### config.mk
export PLATFORM = ihp-sg13g2
export DESIGN_NAME = drive_input_ctrl_flat
export DESIGN_NICKNAME = d
export VERILOG_FILES = /design/src/rtl/drive_input_ctrl_if.sv /design/src/rtl/drive_input_ctrl.sv /design/src/flat_wrapper.sv
export SDC_FILE = /design/constraint.sdc
export NUM_CORES = 1
export LEC_CHECK = 0
export BUFFER_PORTS_ARGS = -buffer_cell sg13g2_buf_4
export CAP_MARGIN = 20
export CORE_UTILIZATION = 55
export CTS_BUF_LIST = sg13g2_buf_4 sg13g2_buf_8 sg13g2_buf_16
export CTS_CLUSTER_SIZE = 7
export DETAILED_ROUTE_END_ITERATION = 10
export PLACE_DENSITY = 0.78
export SLEW_MARGIN = 20
export SYNTH_ARGS = -nofsm -noshare
export SYNTH_HDL_FRONTEND = slang
export SYNTH_SLANG_ARGS = --single-unit
### constraint.sdc
create_clock -name clk -period 2.35 [get_ports clk]
set_clock_uncertainty 0.2 [all_clocks]
set_input_delay 0.235 -clock clk [delete_from_list [all_inputs] [get_ports clk]]
set_output_delay 0.235 -clock clk [all_outputs]
set_load 0.01 [all_outputs]
### src/rtl/drive_input_ctrl_if.sv
// Signal bundle between the drive front end (slave) and the board/engine side (master).
// Keys, tick and engine feedback flow into the front end; conditioned controls flow out.
interface drive_input_ctrl_if;
  logic       tick_10hz;
  logic       key_throttle;
  logic       key_brake;
  logic       key_up;
  logic       key_down;
  logic [8:0] speed_kmh;
  logic       overload;
  logic       throttle;
  logic       brake;
  logic [2:0] gear;
  logic       shifting;
  logic       shift_denied;

  modport master (
    output tick_10hz, key_throttle, key_brake, key_up, key_down, speed_kmh, overload,
    input  throttle, brake, gear, shifting, shift_denied
  );

  modport slave (
    input  tick_10hz, key_throttle, key_brake, key_up, key_down, speed_kmh, overload,
    output throttle, brake, gear, shifting, shift_denied
  );
endinterface

### src/rtl/drive_input_ctrl.sv
// Key conditioning (2-FF sync + debounce) and gear-shift state machine feeding engine_model.
// Owns the current gear, enforces the clutch interval and blocks over-revving downshifts.
module drive_input_ctrl #(
  parameter int unsigned DEBOUNCE_CNT = 50000,
  parameter int unsigned SHIFT_TICKS  = 3,
  parameter int unsigned MAX_GEAR     = 6
) (
  input  logic              clk,
  input  logic              rst,
  drive_input_ctrl_if.slave bus
);

  localparam int KEY_N  = 4;
  localparam int K_THR  = 0;
  localparam int K_BRK  = 1;
  localparam int K_UP   = 2;
  localparam int K_DN   = 3;
  localparam int CNT_W  = 16;
  localparam int TICK_W = 16;

  localparam logic [CNT_W-1:0]  DB_LAST    = CNT_W'(DEBOUNCE_CNT - 1);
  localparam logic [TICK_W-1:0] SHIFT_LOAD = TICK_W'(SHIFT_TICKS);
  localparam logic [2:0]        GEAR_TOP   = 3'(MAX_GEAR);

  typedef enum logic {
    READY = 1'b0,
    SHIFT = 1'b1
  } state_e;

  // Highest speed at which the engine may drop into the target gear; neutral is unlimited.
  function automatic logic over_rev(input logic [2:0] target, input logic [8:0] spd);
    logic [8:0] limit;
    case (target)
      3'd1:    limit = 9'd55;
      3'd2:    limit = 9'd95;
      3'd3:    limit = 9'd150;
      3'd4:    limit = 9'd210;
      3'd5:    limit = 9'd255;
      default: limit = 9'd511;
    endcase
    return spd > limit;
  endfunction

  logic [KEY_N-1:0] key_raw;
  logic [KEY_N-1:0] sync1_q, sync1_d;
  logic [KEY_N-1:0] sync2_q, sync2_d;
  logic [KEY_N-1:0] db_q, db_d;
  logic [KEY_N-1:0] db_prev_q, db_prev_d;
  logic [CNT_W-1:0] db_cnt_q [KEY_N];
  logic [CNT_W-1:0] db_cnt_d [KEY_N];

  state_e            state_q, state_d;
  logic [2:0]        gear_q, gear_d;
  logic [TICK_W-1:0] tick_cnt_q, tick_cnt_d;
  logic              denied_q, denied_d;
  logic              throttle_q, throttle_d;
  logic              brake_q, brake_d;

  logic       up_req;
  logic       down_req;
  logic       shifting;
  logic [2:0] target;

  assign key_raw  = {bus.key_down, bus.key_up, bus.key_brake, bus.key_throttle};
  assign up_req   = db_q[K_UP] & ~db_prev_q[K_UP];
  assign down_req = db_q[K_DN] & ~db_prev_q[K_DN];
  assign shifting = (state_q == SHIFT);
  assign target   = gear_q - 3'd1;

  // Synchroniser chain and edge-detect history
  always_comb begin
    sync1_d   = key_raw;
    sync2_d   = sync1_q;
    db_prev_d = db_q;
  end

  // Debounce: a key must disagree with its debounced level for DEBOUNCE_CNT
  // consecutive clocks before the level follows; any agreement restarts the count.
  always_comb begin
    db_d = db_q;
    for (int k = 0; k < KEY_N; k++) begin
      db_cnt_d[k] = '0;
      if (sync2_q[k] != db_q[k]) begin
        if (db_cnt_q[k] == DB_LAST) begin
          db_d[k] = sync2_q[k];
        end else begin
          db_cnt_d[k] = db_cnt_q[k] + CNT_W'(1);
        end
      end
    end
  end

  // Shift FSM
  always_comb begin
    state_d    = state_q;
    gear_d     = gear_q;
    tick_cnt_d = tick_cnt_q;
    denied_d   = 1'b0;
    case (state_q)
      READY: begin
        if (up_req && down_req) begin
          denied_d = 1'b1;
        end else if (up_req) begin
          if (gear_q >= GEAR_TOP) begin
            denied_d = 1'b1;
          end else begin
            gear_d     = gear_q + 3'd1;
            state_d    = SHIFT;
            tick_cnt_d = SHIFT_LOAD;
          end
        end else if (down_req) begin
          if (gear_q == 3'd0 || over_rev(target, bus.speed_kmh)) begin
            denied_d = 1'b1;
          end else begin
            gear_d     = target;
            state_d    = SHIFT;
            tick_cnt_d = SHIFT_LOAD;
          end
        end
      end
      SHIFT: begin
        // Requests arriving while the clutch is open are dropped, never queued.
        if (up_req || down_req) begin
          denied_d = 1'b1;
        end
        if (tick_cnt_q == '0) begin
          state_d = READY;
        end else if (bus.tick_10hz) begin
          tick_cnt_d = tick_cnt_q - TICK_W'(1);
        end
      end
      default: state_d = READY;
    endcase
  end

  // Output conditioning to engine_model
  always_comb begin
    brake_d    = db_q[K_BRK];
    throttle_d = db_q[K_THR] & ~db_q[K_BRK] & ~shifting & ~bus.overload;
  end

  always_ff @(posedge clk or posedge rst) begin
    if (rst) begin
      sync1_q    <= '0;
      sync2_q    <= '0;
      db_q       <= '0;
      db_prev_q  <= '0;
      for (int k = 0; k < KEY_N; k++) begin
        db_cnt_q[k] <= '0;
      end
      state_q    <= READY;
      gear_q     <= '0;
      tick_cnt_q <= '0;
      denied_q   <= 1'b0;
      throttle_q <= 1'b0;
      brake_q    <= 1'b0;
    end else begin
      sync1_q    <= sync1_d;
      sync2_q    <= sync2_d;
      db_q       <= db_d;
      db_prev_q  <= db_prev_d;
      for (int k = 0; k < KEY_N; k++) begin
        db_cnt_q[k] <= db_cnt_d[k];
      end
      state_q    <= state_d;
      gear_q     <= gear_d;
      tick_cnt_q <= tick_cnt_d;
      denied_q   <= denied_d;
      throttle_q <= throttle_d;
      brake_q    <= brake_d;
    end
  end

  assign bus.throttle     = throttle_q;
  assign bus.brake        = brake_q;
  assign bus.gear         = gear_q;
  assign bus.shifting     = shifting;
  assign bus.shift_denied = denied_q;

endmodule

### src/flat_wrapper.sv
// flat-port wrapper written by rule: the top's interface ports become plain ports
module drive_input_ctrl_flat 
#(
  parameter int unsigned DEBOUNCE_CNT = 50000,
  parameter int unsigned SHIFT_TICKS  = 3,
  parameter int unsigned MAX_GEAR     = 6
)
  (clk, rst, bus_tick_10hz, bus_key_throttle, bus_key_brake, bus_key_up, bus_key_down, bus_speed_kmh, bus_overload, bus_throttle, bus_brake, bus_gear, bus_shifting, bus_shift_denied);
  drive_input_ctrl_if bus_i ();
  input  logic clk;
  input  logic rst;
  input wire logic [$bits(bus_i.tick_10hz)-1:0] bus_tick_10hz;
  input wire logic [$bits(bus_i.key_throttle)-1:0] bus_key_throttle;
  input wire logic [$bits(bus_i.key_brake)-1:0] bus_key_brake;
  input wire logic [$bits(bus_i.key_up)-1:0] bus_key_up;
  input wire logic [$bits(bus_i.key_down)-1:0] bus_key_down;
  input wire logic [$bits(bus_i.speed_kmh)-1:0] bus_speed_kmh;
  input wire logic [$bits(bus_i.overload)-1:0] bus_overload;
  output wire logic [$bits(bus_i.throttle)-1:0] bus_throttle;
  output wire logic [$bits(bus_i.brake)-1:0] bus_brake;
  output wire logic [$bits(bus_i.gear)-1:0] bus_gear;
  output wire logic [$bits(bus_i.shifting)-1:0] bus_shifting;
  output wire logic [$bits(bus_i.shift_denied)-1:0] bus_shift_denied;
  assign bus_i.tick_10hz = bus_tick_10hz;
  assign bus_i.key_throttle = bus_key_throttle;
  assign bus_i.key_brake = bus_key_brake;
  assign bus_i.key_up = bus_key_up;
  assign bus_i.key_down = bus_key_down;
  assign bus_i.speed_kmh = bus_speed_kmh;
  assign bus_i.overload = bus_overload;
  assign bus_throttle = bus_i.throttle;
  assign bus_brake = bus_i.brake;
  assign bus_gear = bus_i.gear;
  assign bus_shifting = bus_i.shifting;
  assign bus_shift_denied = bus_i.shift_denied;
  drive_input_ctrl #(.DEBOUNCE_CNT(DEBOUNCE_CNT), .SHIFT_TICKS(SHIFT_TICKS), .MAX_GEAR(MAX_GEAR)) u_core (.clk(clk), .rst(rst), .bus(bus_i));
endmodule
==> flow_metrics.py, run 1 <==
metrics = {
    "sta": {
        "finalSetupTns_ns": 0,
        "max_slew.worst_pin.slew_ns": 0.3820,
        "finalCritPeriodShare_pct": 82.37,
        "setup_slack_ns": 0.4143,
        "slew_headroom_pct": 84.77,
        "fanout_violations": 1,
        "rsz0062_at_grt": "false",
        "min_period_ns": 1.936,
        "hold_ws_ns": -0.0003078,
        "final-hold-violation-count": 1,
        "finalMaxSlewViolations": 0,
        "setup_viol": 0,
        "max_freq_mhz": 516.6,
    },
    "synth": {
        "yosys_warnings": 1,
        "synth_seq_area_share_pct": 53.88,
        "synth_most_common_cell": "dfrbpq_1",
        "synth_nets": 549,
        "syn-instance-count": 532,
        "synth_top_area_share_pct": 53.88,
        "syn_area_um2": 9183,
        "yosysTopAreaCell": "dfrbpq_1",
        "synth.area.top_cells": "dfrbpq_1, nor2_1, xnor2_1",
        "ys_top_cells_by_count": "dfrbpq_1, nor2_1, nand2_1, xnor2_1, xor2_1",
        "yosysUniqueCellTypes": 32,
        "synth_seq_cells": 101,
        "ys.flop_type": "dfrbpq_1",
        "syn_avg_cell_area_um2": 17.26,
    },
    "hold_path": {
        "worstHoldPathType": "register to register",
        "hp-start": "u_core.sync1_q[2]$_DFF_PP0_",
        "hold_end": "u_core.sync2_q[2]$_DFF_PP0_",
        "holdPathStages": 0,
    },
    "routing": {
        "metal4_length_um": 415,
        "viasPerCell": 6.383,
        "dr_wl_metal3_um": 5693,
        "wirelength_um": 13630,
        "wl_per_cell_um": 22.87,
        "top_layer": "Metal4",
        "num_vias": 3804,
        "final_antenna_net_count": 0,
        "metal2Wirelength_um": 7521,
        "initialDrtViolationCount": 206,
        "dr.pass1.iters": 4,
        "drcViolationCount": 0,
    },
    "worst_setup_path": {
        "critPathRequiredTime_ns": 2.49,
        "path_max_fanout": 7,
        "endpoint_kind": "register",
        "startpoint_type": "register",
        "rrSetupSlack_ns": 0.41,
        "rr_endpoint": "u_core.tick_cnt_q[3]$_DFFE_PP0P_",
        "reg2regPathDepth": 7,
        "crit_type": "register to register",
        "r2r_start": "u_core.tick_cnt_q[7]$_DFFE_PP0P_",
        "arrival_ns": 2.08,
    },
    "cells_and_area": {
        "insertedDiodeCount": 0,
        "layout-drive-gt1-share_pct": 7.383,
        "area_growth_pct": 13.83,
        "nets": 604,
        "post-route-util_pct": 65.14,
        "stdcell_area_um2": 10450,
    },
    "floorplan": {
        "dieHeight_um": 164.2,
        "die_w_um": 164.2,
        "dieArea_um2": 26960,
        "coreArea_um2": 16050,
        "start_util_pct": 57.23,
        "taps": 0,
        "io_pins": 24,
        "rows": 33,
    },
    "cts": {
        "cts_resized": 0,
        "cts_root_buffer": "buf_4",
        "cts_buffers": 17,
        "postCtsHoldBufs": 8,
        "cts_setup_buffers": 0,
        "clock_sinks": 101,
        "h-tree-depth": 4,
        "cts_tree": "built",
        "clk_path_buf_depth": 2,
        "clk_pin_slew_worst_paths_ns": 0.04,
        "worstSkewPairLatency_ns": 0.46,
    },
    "grt": {
        "overflow": 0,
        "grt_first_pass_wirelength_um": 23280,
        "antenna_found_initial": 0,
        "grt_pass1_vias": 3930,
        "grt_use_total_pct": 7.424,
        "grt_max_degree": 17,
    },
    "pwr": {
        "pwr_density_cell_nw_per_um2": 403.2,
        "irDropWorstVdd_v": 0.003777,
        "power_leakage_nw": 419.5,
    },
    "placed_design": {
        "place_congestion": 0.5046,
        "dpl_cell_area_um2": 9522,
        "post-dp-hpwl_um": 9986,
        "dp_slack_ns": 0.4462,
        "portBuffers": 23,
    },
    "run": {
        "maxCapViolations": 0,
    },
    "run_status": {
        "run_status": "finished with violations",
        "violations": "negative hold slack, max-fanout violations",
    },
}
[logic make-up (layout without fill, tap and decap cells)]
logic type | Yosys count | in the layout | synth area share, %
AND/OR/NAND/NOR | 258 | 258 | 24.84
flip-flops | 101 | 101 | 53.88
XOR/XNOR | 64 | 64 | 10.12
AO/OA/AOI/OAI | 57 | 57 | 6.262
buffers and inverters | 45 | 109 | 3.517
multiplexers | 7 | 7 | 1.383
[worst max-delay path, stage by stage (launching register included)]
cell      delay, ns
dfrbpq_1       0.21
nor4_2         0.23
nand4_1        0.28
o21ai_1        0.35
buf_1          0.22
nand2b_2       0.07
a21oi_1        0.11
a21o_1         0.14
[where the power goes]
part,switching (W),internal [W]
registers,0.0000539,0.00241
logic,0.000102,0.0000877
clock network,0.000506,0.00106
total,0.000662,0.00355
[through the flow]
| step | hold slack [ns] | instances | total power [W] |
|---|---|---|---|
| 5_1_grt | 0.005638 | 596 | 0.004341 |
| 3_3_place_gp | -0.01513 | 560 | 0.002654 |
| 3_5_place_dp | -0.01351 | 560 | 0.002664 |
| 2_1_floorplan | -0.01642 | 532 | 0.002605 |
| 4_1_cts | 0.002739 | 596 | 0.004241 |
| 6_report | -0.0003078 | 596 | 0.004214 |
[registers in the layout, indices dropped and copies added, names as in the netlist]
signal and flops:
u_core.sync2_q 4, u_core.db_prev_q 3, u_core.bus.shift_denied 1, u_core.db_cnt_q 64, u_core.sync1_q 4, u_core.bus.throttle 1, u_core.bus.gear 3, u_core.tick_cnt_q 16
u_core.bus.shifting 1, u_core.db_prev_d 4
[cell usage in the layout (no fill, tap or decap), types with 6 or more instances in the layout]
master           n
nor2_1          83
nor4_1          13
dlygate4sd3_1    8
buf_1           30
inv_1           30
dfrbpq_1       101
xor2_1          30
nand3_1         20
a21oi_1         17
nor2b_1          6
buf_16          16
buf_4           24
nand2_1         42
a21o_1          12
nor3_1          20
mux2_1           7
xnor2_1         34
nand2b_1         8
and2_1          18
nand4_1         20
o21ai_1         22
[layer usage]
layer   vias to the layer above  GRT usage (%)
Metal1                     1989              -
Metal2                     1725          19.16
Metal3                       90          11.12
Metal4                        0         0.3232
Metal5                        -              0
[layout make-up]
class	count	area (µm²)
fillers	731	5594
flip-flops and latches	101	4948
clock buffers	17	740.3
repair buffers	61	682.2
clock inverters	11	59.88
multi-input cells	386	3912
inverters	20	110.7
[worst max-delay path by stage]
| stage | end | startpoint | cells after the start |
|---|---|---|---|
| 2_1_floorplan | u_core.bus.gear[0]$_DFFE_PP0P_ | rst | 1 |
| 3_3_place_gp | u_core.tick_cnt_q[2]$_DFFE_PP0P_ | u_core.tick_cnt_q[7]$_DFFE_PP0P_ | 7 |
| 3_5_place_dp | u_core.tick_cnt_q[3]$_DFFE_PP0P_ | u_core.tick_cnt_q[7]$_DFFE_PP0P_ | 7 |
| 4_1_cts | u_core.tick_cnt_q[3]$_DFFE_PP0P_ | u_core.tick_cnt_q[7]$_DFFE_PP0P_ | 7 |
| 5_1_grt | u_core.tick_cnt_q[3]$_DFFE_PP0P_ | u_core.tick_cnt_q[7]$_DFFE_PP0P_ | 7 |
| 6_report | u_core.tick_cnt_q[3]$_DFFE_PP0P_ | u_core.tick_cnt_q[7]$_DFFE_PP0P_ | 7 |
Note: power is estimated with default switching activity, not from simulation.
==> run 2, diff against run 1 <==
Clock period 2.35 ns to 1.67 ns, I/O delays scaled along.
==> run 2 against run 1 <==
  * The run ends with max-fanout violations unresolved
  * Worst setup slack worse by 0.36 ns
  * Maximum frequency is 20% higher
  * Power is 41% higher
  * Wire length is 3.2% higher
  * Clock power is 42% higher
  * Critical path type unchanged
  * Largest cell class unchanged
==> flow_metrics.py, run 2 (synthesized netlist as in run 1, its figures left out) <==
metrics = {
    "cts": {
        "cts_root_buffer": "buf_4",
        "cts_tree": "built",
        "clk_pin_slew_worst_paths_ns": 0.04,
        "clk_path_buf_depth": 2,
        "h-tree-depth": 4,
        "clock_sinks": 101,
        "worstSkewPairLatency_ns": 0.47,
        "cts_buffers": 17,
    },
    "sta": {
        "final-hold-violation-count": 0,
        "setup_slack_ns": 0.05502,
        "finalCritPeriodShare_pct": 96.71,
        "setup_viol": 0,
        "fanout_violations": 1,
        "max_slew.worst_pin.slew_ns": 0.3367,
        "finalMaxSlewViolations": 0,
        "min_period_ns": 1.615,
        "slew_headroom_pct": 86.57,
        "max_freq_mhz": 619.2,
    },
    "routing": {
        "num_vias": 3845,
        "top_layer": "Metal5",
        "metal4_length_um": 309,
        "drcViolationCount": 0,
        "initialDrtViolationCount": 246,
        "viasPerCell": 6.252,
        "dr.pass1.iters": 4,
        "final_antenna_net_count": 0,
        "dr_wl_metal3_um": 5921,
        "wirelength_um": 14060,
        "wl_per_cell_um": 22.87,
        "metal2Wirelength_um": 7827,
    },
    "worst_setup_path": {
        "critPathRequiredTime_ns": 1.80,
        "rrSetupSlack_ns": 0.06,
        "cp.depth": 7,
        "arrival_ns": 1.74,
        "critPathMaxStageDelay_ns": 0.24,
        "r2r_start": "u_core.bus.gear[2]$_DFFE_PP0P_",
        "crit_end": "u_core.tick_cnt_q[9]$_DFFE_PP0P_",
        "endpoint_kind": "register",
        "path_delay_family": "compound AO/OA/AOI/OAI gates",
        "cp-startpoint": "u_core.bus.gear[2]$_DFFE_PP0P_",
        "startpoint_type": "register",
        "path_cells": "buf_1, nand3b_1, a21o_1, and3_1, a21oi_1, nand2_2, o21ai_1",
        "worst-path-buf-inv": 1,
        "crit_type": "register to register",
        "path_max_fanout": 7,
        "cpMaxStageDelayCell": "dfrbpq_1",
        "reg2regPathDepth": 7,
        "rr_endpoint": "u_core.tick_cnt_q[9]$_DFFE_PP0P_",
    },
    "grt": {
        "grt_pass1_vias": 3947,
        "grt_use_total_pct": 7.644,
        "grt_first_pass_wirelength_um": 23860,
        "grt_max_degree": 17,
        "antenna_found_initial": 0,
        "overflow": 0,
    },
    "cells_and_area": {
        "largest_reg_flops": 64,
        "nets": 623,
        "insertedDiodeCount": 0,
        "area_growth_pct": 16.44,
        "layout-drive-gt1-share_pct": 8.618,
        "stdcell_area_um2": 10690,
        "top_register": "u_core.db_cnt_q",
        "final_common_cell": "dfrbpq_1",
        "post-route-util_pct": 66.63,
        "fill_cells": 739,
        "mostFrequentLayoutCells": "dfrbpq_1, nor2_1, nand2_1, buf_1, xnor2_1",
        "reg_top3": "u_core.db_cnt_q: 64 flops, u_core.tick_cnt_q: 16 flops",
    },
    "placed_design": {
        "dp_slack_ns": 0.05442,
        "dpl_cell_area_um2": 9585,
        "place_congestion": 0.4978,
        "post-dp-hpwl_um": 10080,
        "portBuffers": 23,
    },
    "floorplan": {
        "taps": 0,
        "dieHeight_um": 164.2,
        "dieArea_um2": 26960,
        "rows": 33,
        "die_w_um": 164.2,
        "io_pins": 24,
        "coreArea_um2": 16050,
        "start_util_pct": 57.23,
    },
    "hold_path": {
        "worstHoldPathType": "register to register",
    },
    "pwr": {
        "pwr_density_cell_nw_per_um2": 557.3,
        "finalPower_w": 0.005959,
        "irDropWorstVdd_v": 0.007896,
        "power_leakage_nw": 406.0,
    },
    "run_status": {
        "violations": "max-fanout violations",
        "run_status": "finished with violations",
    },
    "run": {
        "maxCapViolations": 0,
    },
}
[run 2: cell count changes in the layout (fill, tap and decap cells not counted), moves of 3 or more]
cell / before / now
buf_4: 24 / 27
buf_2: 0 / 4
dlygate4sd3_1: 8 / 15
buf_1: 30 / 35
[run 2: final cells by class]
cell class              count  area [µm²]  share of cell area, %
repair buffers             80       912.6                  8.536
inverters                  20       110.7                  1.035
multi-input cells         386        3921                  36.67
clock inverters            11       59.88                 0.5600
flip-flops and latches    101        4948                  46.28
clock buffers              17       740.3                  6.923
[run 2: worst min-delay path by stage]
stage                           startpoint                           to  slack [ns]  cells past startpoint
2_1_floorplan  u_core.sync1_q[0]$_DFF_PP0_  u_core.sync2_q[0]$_DFF_PP0_       -0.02                      0
3_3_place_gp   u_core.sync1_q[2]$_DFF_PP0_  u_core.sync2_q[2]$_DFF_PP0_       -0.01                      0
3_5_place_dp   u_core.sync1_q[3]$_DFF_PP0_  u_core.sync2_q[3]$_DFF_PP0_       -0.01                      0
4_1_cts        u_core.sync1_q[1]$_DFF_PP0_  u_core.sync2_q[1]$_DFF_PP0_       0.007                      0
5_1_grt        u_core.sync1_q[0]$_DFF_PP0_  u_core.sync2_q[0]$_DFF_PP0_       0.005                      0
6_report       u_core.sync1_q[1]$_DFF_PP0_  u_core.sync2_q[1]$_DFF_PP0_       0.003                      0
[run 2: power breakdown]
part | total [W] | internal (W) | switching, W
Clock | 0.00221 | 0.00149 | 0.000722
Sequential | 0.00347 | 0.00339 | 0.0000787
Combinational | 0.000283 | 0.000134 | 0.000149
Total | 0.00596 | 0.00501 | 0.000949
[run 2: per-stage QoR]
stage	cells	hold WS, ns	TNS [ns]
floorplan	532	-0.01642	0
global placement	568	-0.01482	0
detailed placement	568	-0.01331	0
CTS	611	0.007229	0
global route	615	0.005021	-0.08438
finish	615	0.002777	0
[run 2: metal layers]
| layer | vias up | GRT usage, % |
|---|---|---|
| Metal1 | 2035 | - |
| Metal2 | 1741 | 19.99 |
| Metal3 | 67 | 11.48 |
| Metal4 | 2 | 0.03403 |
| Metal5 | - | 0 |
[run 2: timing repair]
item | in CTS | in global routing
resized for setup | 0 | 2
hold buffers | 15 | 0
setup buffers | 0 | 4
endpoints found under the hold margin | 38 | 0
setup endpoints to repair | 0 | 17
